File: config.mk
export PLATFORM = ihp-sg13g2
export DESIGN_NAME = rotacionador_seq
export DESIGN_NICKNAME = d
export VERILOG_FILES = /design/src/rtl/rotacionador_seq.sv
export SDC_FILE = /design/constraint.sdc
export NUM_CORES = 1
export LEC_CHECK = 0
export BUFFER_PORTS_ARGS = -buffer_cell sg13g2_buf_1
export CORE_AREA = 18 18 81 84
export CTS_CLUSTER_SIZE = 5
export DETAILED_ROUTE_END_ITERATION = 10
export DIE_AREA = 0 0 99 102
export PLACE_DENSITY = 0.69
export SETUP_SLACK_MARGIN = 0.15
export SLEW_MARGIN = 20
export SYNTH_ARGS = -nofsm -noshare
export SYNTH_HDL_FRONTEND = slang
export SYNTH_SLANG_ARGS = --single-unit
File: constraint.sdc
create_clock -name clk -period 1 [get_ports clk]
set_input_delay 0.05 -clock clk [delete_from_list [all_inputs] [get_ports clk]]
set_output_delay 0.05 -clock clk [all_outputs]
set_load 0.02 [all_outputs]
File: src/rtl/rotacionador_seq.sv
// -----------------------------------------------------------------------------
// rotacionador_seq
//
// Sequential rotator/shifter. A request (operand, direction, amount, mode) is
// taken over a valid/ready handshake, the working register is moved one bit
// position per clock, and the result is held until the consumer takes it.
//
// Handshake rule (both sides): a transfer happens only on a rising clk edge
// where the valid and the matching ready are both 1. Ready never depends
// combinationally on valid, and every output is a register or a decode of
// the state register.
//
// Ports
//   clk            : clock, rising edge
//   rst_n          : asynchronous active-low reset
//   entrada_valida : request fields are valid
//   entrada_pronta : block can accept a request (IDLE only)
//   operando       : value to rotate/shift
//   controle       : 0 = right, 1 = left
//   rotacoes       : number of single-bit steps (0 .. WIDTH-1)
//   modo           : 00 rotate, 01 logical shift, 10 arithmetic shift,
//                    11 rotate
//   saida          : result, valid while saida_valida is high
//   saida_valida   : result available (DONE)
//   saida_pronta   : consumer accepts the result
//   ocupado        : operation in progress or result pending (SHIFT/DONE)
//   estado_dbg     : current FSM state (0 IDLE, 1 SHIFT, 2 DONE)
// -----------------------------------------------------------------------------
module rotacionador_seq #(
    parameter int WIDTH = 8,
    parameter int SHW   = $clog2(WIDTH)
) (
    input  logic             clk,
    input  logic             rst_n,
    input  logic             entrada_valida,
    output logic             entrada_pronta,
    input  logic [WIDTH-1:0] operando,
    input  logic             controle,
    input  logic [SHW-1:0]   rotacoes,
    input  logic [1:0]       modo,
    output logic [WIDTH-1:0] saida,
    output logic             saida_valida,
    input  logic             saida_pronta,
    output logic             ocupado,
    output logic [1:0]       estado_dbg
);

    typedef enum logic [1:0] {
        IDLE  = 2'd0,
        SHIFT = 2'd1,
        DONE  = 2'd2
    } estado_t;

    localparam logic [1:0] MODO_LOGICO     = 2'b01;
    localparam logic [1:0] MODO_ARITMETICO = 2'b10;

    estado_t          state_q, state_d;
    logic [WIDTH-1:0] w_q, w_d;
    logic [SHW-1:0]   cnt_q, cnt_d;
    logic             dir_q, dir_d;
    logic [1:0]       modo_q, modo_d;

    // One single-position step of the working register. Modes 00 and 11 both
    // rotate; an arithmetic left shift is the same as a logical left shift.
    function automatic logic [WIDTH-1:0] passo(
        input logic [WIDTH-1:0] w,
        input logic             esquerda,
        input logic [1:0]       m
    );
        logic [WIDTH-1:0] r;
        r = w;
        if (esquerda) begin
            if (m == MODO_LOGICO || m == MODO_ARITMETICO) begin
                r = {w[WIDTH-2:0], 1'b0};
            end else begin
                r = {w[WIDTH-2:0], w[WIDTH-1]};
            end
        end else begin
            if (m == MODO_LOGICO) begin
                r = {1'b0, w[WIDTH-1:1]};
            end else if (m == MODO_ARITMETICO) begin
                r = {w[WIDTH-1], w[WIDTH-1:1]};
            end else begin
                r = {w[0], w[WIDTH-1:1]};
            end
        end
        return r;
    endfunction

    // State and datapath registers
    always_ff @(posedge clk or negedge rst_n) begin
        if (!rst_n) begin
            state_q <= IDLE;
            w_q     <= '0;
            cnt_q   <= '0;
            dir_q   <= 1'b0;
            modo_q  <= 2'b00;
        end else begin
            state_q <= state_d;
            w_q     <= w_d;
            cnt_q   <= cnt_d;
            dir_q   <= dir_d;
            modo_q  <= modo_d;
        end
    end

    // Next-state and datapath logic
    always_comb begin
        state_d = state_q;
        w_d     = w_q;
        cnt_d   = cnt_q;
        dir_d   = dir_q;
        modo_d  = modo_q;

        unique case (state_q)
            IDLE: begin
                if (entrada_valida) begin
                    w_d    = operando;
                    dir_d  = controle;
                    modo_d = modo;
                    cnt_d  = rotacoes;
                    // A zero-step request goes straight to DONE holding the operand.
                    state_d = (rotacoes == '0) ? DONE : SHIFT;
                end
            end
            SHIFT: begin
                w_d   = passo(w_q, dir_q, modo_q);
                cnt_d = cnt_q - SHW'(1);
                if (cnt_q == SHW'(1)) begin
                    state_d = DONE;
                end
            end
            DONE: begin
                if (saida_pronta) begin
                    state_d = IDLE;
                end
            end
            default: begin
                state_d = IDLE;
            end
        endcase
    end

    // Outputs: registers or decodes of state only
    assign entrada_pronta = (state_q == IDLE);
    assign saida_valida   = (state_q == DONE);
    assign ocupado        = (state_q != IDLE);
    assign saida          = w_q;
    assign estado_dbg     = state_q;

endmodule

Word-level counts from Yosys, hierarchy flattened
Index checks and enable logic that the tools add are counted.

operators by class
  reductions and logical operators = 9
  $add $sub $neg = 1
  eq/ne operators = 9
  mux-type cells = 13

operators by type and width
  operator               count
  $mux W8                4
  $pmux W8 S2            1
  $mux W2                4
  $pmux W2 S3            1
  $pmux W3 S2            1
  $reduce_and A3 Y1      2
  $eq A2 B1 Y1 const B   2
  $eq A2 B2 Y1 const B   2
  $ne A2 B2 Y1 const B   2
  $ne A4 B4 Y1 const B   1
  $reduce_and A2 Y1      2
  $reduce_bool A2 Y1     2
  $eq A3 B1 Y1 const B   1
  $logic_not A3 Y1       1
  $mux W3                1
  $sub A3 B1 Y3 const B  1
  $logic_not A2 Y1       1
  $ne A2 B1 Y1 const B   1
  $logic_or A1 B1 Y1     1
  $mux W1                1

word-level totals
  flip-flop bits (word level) = 16
  bits of input ports = 18
  word-level logic and storage cells = 38

Longest topological paths before layout
Gate-level depths: netlist of run 1.

  word-level depth = 5
  gate-level depth with buffers = 6
  depth with buffers taken out = 5

Least setup slack after synthesis of run 1
Ideal clock, no wire load.

  path kind = register to register
  start = register state_q[0], in the netlist estado_dbg[0]
  end = register modo_q[0]
  clock period less this slack = 936 ps
  setup time = 118 ps
  arrival = 818 ps
  path slack = 64 ps
  cell stages (with the launch flop) = 7
  path buffers = 1
  cell sequence = dfrbpq_1 buf_8 inv_4 nand2_1 inv_2 nand2_2 mux2_1

between the ends
  word-level cells in the longest chain between the ends = 2

RTL lines
  what                                line  text
  start: declaration                  57    estado_t state_q, state_d;
  start signal: assignment            99    state_q <= state_d;
  $logic_not A2 Y1                    n/a
  named net entrada_pronta            36    output logic entrada_pronta,
  $reduce_and A2 Y1 (no source line)  n/a
  end signal: assignment              103   modo_q <= modo_d;
  end: declaration                    61    logic [1:0] modo_q, modo_d;

The timed path passes the listed nets, and every way through them passes these cells.
A chain may end at the register's enable or synchronous reset.

Final worst setup path of run 1
  start = register state_q[0], in the netlist estado_dbg[0]
  end = output port saida_valida

between the ends
  word-level cells in the longest chain between the ends = 1

RTL lines
  what              line  text
  $eq A2 B2 Y1      146   assign saida_valida = (state_q == DONE);
  end: declaration  42    output logic saida_valida,

Every way passes these cells.

==> out/metrics.cfg, run 1 <==
[status]
status = finished clean

[drt]
wire_per_inst_um = 23.76
wl_metal3_um = 1535
final_antenna_net_count = 0
vias = 866
wl_um = 3493
firstDrtPassIters = 4
route.metal4.wl_um = 61
drc_errors = 0
metal2_length_um = 1896
via_per_inst = 5.891
drt_iter0_drc = 59

[floorplan]
io_pins = 31
coreArea_sq_um = 4010
chipHeight_um = 102
dieArea_sq_um = 10100
rows = 17
die_w_um = 99
start_util_pct = 42.53
tapCellCount = 0

[clock_network]
path_clk_slew_ps = 50
cts_tree = built
cts-buffers-inserted = 5
ctsHtreeMaxLevel = 2
clk_path_buf_depth = 2
hold_buffers = 0
cts_sinks = 16
cts_root_buffer = buf_2
clk_latency_ps = 180

[sta]
finalCriticalPeriod_ps = 809.5
fin_crit_sh_pct = 80.95
slew_headroom_pct = 90.76
fin_tns_setup_ps = 0
setup_violations = 0
clock-skew-final_ps = 4.257
fmax_mhz = 1235
rsz0062_at_grt = true
drv_fanout = 0
worst_pin_slew_ps = 231.8
finalMaxSlewViolations = 0
timing.final.ws_setup_ps = 190.5
hold_viol_final = 0

[placed_design]
port_buffers = 30
gp_congestion = 0.4967
hpwl_um = 2816
place_ws_ps = 104.0

[global_route]
grt_usage_pct = 5.392
grt_overflow = 0
grt_pass1_vias = 944
antenna_found_initial = 0
grt_pass1_wl_um = 5767
grt_max_degree = 9

[synthesis]
ys_warn_count = 1
synth_top_area_share_pct = 45.97
synthTopCellsByArea = dfrbpq_1 46%, mux2_1 11%, nor2b_1 6.4%
synth_nets = 123
netlist_area_sq_um = 1706
synth_cell_type_count = 25
yosys.area.top_type = dfrbpq_1
postSynthAreaPerCell_sq_um = 16.24
netlist_instances = 105
synth-seq-cells = 16
ys_seq_area_share_pct = 45.97

[hold_path]
hold_path_depth = 2
whs_endpoint = dir_q$_DFFE_PN0P_
min_path_type = in2reg
hp-start = controle

[setup_path]
crit_path_end_kind = output port
path_max_fanout = 8
rrSetupSlack_ps = 200
path_class = reg2out
worstPathRequired_ps = 950
critPathArrivalTime_ps = 760
reg2reg_to = saida[4]$_DFFE_PN0P_
r2r_cells = 4
r2r-start = dir_q$_DFFE_PN0P_
startpoint_type = flip-flop

[pwr]
irDropWorstVdd_mv = 19.32
p_per_area_nw_per_um2 = 1482
clkPwrFrac_pct = 7.7
p_leak_nw = 129.5
intPower_mw = 2.000
power.switching_mw = 1.008
pwr-share-comb_pct = 42.9
seqPwrFrac_pct = 49.4
swShare_pct = 33.51

[cells_and_area]
multi_input_area_sq_um = 807.4
diodes = 0
ff_latch_area_sq_um = 787.5
nets = 167
layout_common_cells = 36 x buf_1, 14 x dfrbpq_1, 12 x nor2b_1, 12 x o21ai_1
final_common_cell = buf_1
layout-drive-gt1-share_pct = 14.29
syn2layout_area_growth_pct = 19.04
fill_cells = 252

[job]
maxCapViolCount = 0

critical path: stages, from the launching register on:
cell	delay [ps]
dfrbpq_2	230
buf_4	120
buf_2	100
nor2_1	40
buf_2	90
per-stage QoR:
step | instance area [sq um] | power [mW] | utilization, % | hold slack, ps | cells
CTS | 2003 | 2.984 | 49.95 | 45.05 | 146
global placement | 1936 | 2.681 | 48.28 | 238.5 | 140
floorplan | 1713 | 2.408 | - | 147.0 | 105
detailed placement | 1936 | 2.712 | 48.28 | 244.0 | 140
global route | 2030 | 3.243 | 50.63 | 26.15 | 147
finish | 2030 | 3.008 | 50.63 | 52.85 | 147
layer usage:
layer   global-route usage, %  up-vias  share of wire (%)
Metal5                      0        -                  0
Metal4                      0        0                1.7
Metal3                  8.250       17                 44
Metal2                  13.87      386                 54
Metal1                      -      463                  -
cells in the mapped netlist (all sizes together):
library cell / count
nor3: 2
nand4: 1
xnor2: 1
a22oi: 10
inv: 5
nand2: 8
a221oi: 1
a21oi: 5
and2: 1
nor2b: 13
nand2b: 3
nor4: 1
dfrbpq: 16
a21o: 1
o21ai: 12
mux2: 10
nor2: 8
buf: 7
worst max-delay path by stage:
stage | startpoint | endpoint | cells after the start
after global placement | estado_dbg[0]$_DFFE_PN0P_ | saida[4]$_DFFE_PN0P_ | 5
after floorplan | estado_dbg[0]$_DFFE_PN0P_ | modo_q[0]$_DFFE_PN0P_ | 6
final | estado_dbg[0]$_DFFE_PN0P_ | saida_valida | 4
after global routing | estado_dbg[0]$_DFFE_PN0P_ | saida[1]$_DFFE_PN0P_ | 4
after CTS | dir_q$_DFFE_PN0P_ | saida[4]$_DFFE_PN0P_ | 4
after detailed placement | estado_dbg[0]$_DFFE_PN0P_ | saida[3]$_DFFE_PN0P_ | 5
registers in the layout, summed over array words and instances, names as in the netlist:
signal	cells
estado_dbg	2
dir_q	1
modo_q	2
cnt_q	3
saida	8
cell families (layout without fill, tap and decap cells):
| logic type | after synthesis | count (layout) | synth area share (%) |
|---|---|---|---|
| AO/OA/AOI/OAI | 29 | 29 | 17.00 |
| XOR/XNOR | 1 | 1 | 0.8513 |
| buffers and inverters | 12 | 54 | 6.916 |
| flip-flops | 16 | 16 | 45.97 |
| multiplexers | 10 | 10 | 10.64 |
| AND/OR/NAND/NOR | 37 | 37 | 18.62 |
area by class of cell:
cell class                      instances  area share [%]
Multi-Input combinational cell         77           39.77
Clock buffer                            5           2.234
Inverter                                5           1.966
Timing Repair Buffer                   44           17.25
Sequential cell                        16           38.78
power groups by stage:
stage               registers (mW)  clock network (mW)  logic (mW)
detailed placement            1.49                   0        1.22
global route                  1.53               0.277        1.44
global placement              1.48                   0        1.20
finish                        1.49               0.231        1.29
floorplan                     1.53                   0       0.873
CTS                           1.48               0.240        1.26
what timing repair did:
action,4_1_cts,5_1_grt
pin swaps,1,1
setup buffers,1,1
gates resized for setup,6,7
endpoints found under the setup margin,9,11
Note: power is estimated with default switching activity, not from simulation.
==> run 2: changes to the inputs <==
==> constraint.sdc (replaced) <==
create_clock -name clk -period 0.8 [get_ports clk]
set_input_delay 0.04 -clock clk [delete_from_list [all_inputs] [get_ports clk]]
set_output_delay 0.04 -clock clk [all_outputs]
set_load 0.02 [all_outputs]
==> run 2 against run 1 <==
  * The flow now finishes with violations (negative setup slack)
  * Clock power rose by 44%
  * Critical path type is now reg2reg
  * Cell count rose by 5.4%
  * Critical path depth rose by 1
  * Total power rose by 49%
  * Flip-flop and latch count did not move
  * Wire length rose by 9.8%
  * Critical endpoint is now saida[7]$_DFFE_PN0P_
==> out/metrics.cfg, run 2 (same netlist as run 1, synthesis figures left out) <==
[sta]
worst_pin_slew_ps = 177.1
finalMaxSlewViolations = 0
fmax_mhz = 1241
finalCriticalPeriod_ps = 805.6
setup_violations = 1
slew_headroom_pct = 92.94
timing.final.ws_setup_ps = -5.627
fin_tns_setup_ps = -5.627
fin_crit_sh_pct = 100.7
clock-skew-final_ps = 3.364
drv_fanout = 0
hold_viol_final = 0
rsz0062_at_grt = true

[cells_and_area]
layout-drive-gt1-share_pct = 34.19
diodes = 0
largest_register_ffs = 8
syn2layout_area_growth_pct = 38.72
nets = 173
fill_cells = 213
final_common_cell = buf_1
layout_common_cells = 31 x buf_1, 14 x buf_2, 12 x o21ai_1, 12 x dfrbpq_1
post-route-util_pct = 59.00

[placed_design]
port_buffers = 30
hpwl_um = 2776
gp_congestion = 0.4985

[setup_path]
worstPathRequired_ps = 880
critPathArrivalTime_ps = 880
startpoint_type = flip-flop
path_max_fanout = 8
rrSetupSlack_ps = -6
crit_path_end_kind = flip-flop
path_class = reg2reg

[status]
status = finished with violations
violations = negative setup slack

[pwr]
irDropWorstVdd_mv = 19.00
p_leak_nw = 122.5
p_per_area_nw_per_um2 = 1900

[drt]
firstDrtPassIters = 4
wire_per_inst_um = 24.74
metal2_length_um = 2186
drc_errors = 0
wl_um = 3835
wl_metal3_um = 1537
vias = 922
final_antenna_net_count = 0
route.metal4.wl_um = 111
via_per_inst = 5.948
drt_iter0_drc = 72

[clock_network]
hold_buffers = 0
ctsHtreeMaxLevel = 2
path_clk_slew_ps = 50
clk_latency_ps = 190
clk_path_buf_depth = 2
cts_root_buffer = buf_2
cts-buffers-inserted = 5
cts_tree = built
cts_sinks = 16

[floorplan]
rows = 17
tapCellCount = 0
dieArea_sq_um = 10100
chipHeight_um = 102
die_w_um = 99
start_util_pct = 42.53
coreArea_sq_um = 4010
io_pins = 31

[global_route]
antenna_found_initial = 0
grt_overflow = 0
grt_pass1_vias = 918
grt_max_degree = 9
grt_usage_pct = 5.423
grt_pass1_wl_um = 5781

[hold_path]
min_path_type = in2reg

[job]
maxCapViolCount = 0

## run 2: cell count changes in the layout (fill, tap and decap cells not counted), sizes merged
| cell | before | now |
|---|---|---|
| buf | 49 | 57 |
## run 2: area by class of cell
type / instances / area [sq um] / share of cell area, %
multi-input combinational: 77 / 889.1 / 37.58
clock buffer: 7 / 59.88 / 2.531
inverter: 5 / 47.17 / 1.994
timing repair buffer: 50 / 578.8 / 24.46
sequential: 16 / 791.1 / 33.44
## run 2: final timing paths
kind	start	to	cells past startpoint
min reg2reg	saida[1]$_DFFE_PN0P_	saida[1]$_DFFE_PN0P_	2
max in group asynchronous	rst_n	saida[4]$_DFFE_PN0P_	2
min in group asynchronous	rst_n	dir_q$_DFFE_PN0P_	1
max	dir_q$_DFFE_PN0P_	saida[7]$_DFFE_PN0P_	5
min	modo[1]	modo_q[1]$_DFFE_PN0P_	2
max reg2reg	dir_q$_DFFE_PN0P_	saida[7]$_DFFE_PN0P_	5
## run 2: through the flow
| step | total power [mW] | area, sq um | setup WS, ps | instances | hold WS [ps] |
|---|---|---|---|---|---|
| floorplan | 3.053 | 1735 | -0.6566 | 105 | 137.0 |
| global placement | 3.468 | 1989 | -33.23 | 141 | 231.5 |
| detailed placement | 3.492 | 1989 | -51.48 | 141 | 235.7 |
| CTS | 4.124 | 2197 | 5.816 | 152 | 33.41 |
| global route | 4.756 | 2366 | -36.56 | 155 | 23.10 |
| finish | 4.495 | 2366 | -5.627 | 155 | 36.47 |
## run 2: metal layers
layer / GRT usage, % / share of wire, % / vias to the layer above
Metal1: - / - / 482
Metal2: 13.96 / 57 / 413
Metal3: 8.138 / 40 / 27
Metal4: 0.1881 / 2.9 / 0
Metal5: 0 / 0 / -
## run 2: timing repair
item	4_1_cts	5_1_grt
pin swaps	3	10
gates resized for setup	17	26
setup endpoints to repair	21	27
setup buffers	4	3
## run 2: power by group
part / total, mW / internal (mW) / switching, mW
Combinational: 2.27 / 1.23 / 1.05
Sequential: 1.89 / 1.63 / 0.262
Clock: 0.333 / 0.151 / 0.182
## run 2: critical path, cell delays in order, from the launching register on
cell	delay [ps]
dfrbpq_2	210
buf_8	90
nor2b_1	40
a22oi_1	130
a21oi_2	100
mux2_1	120
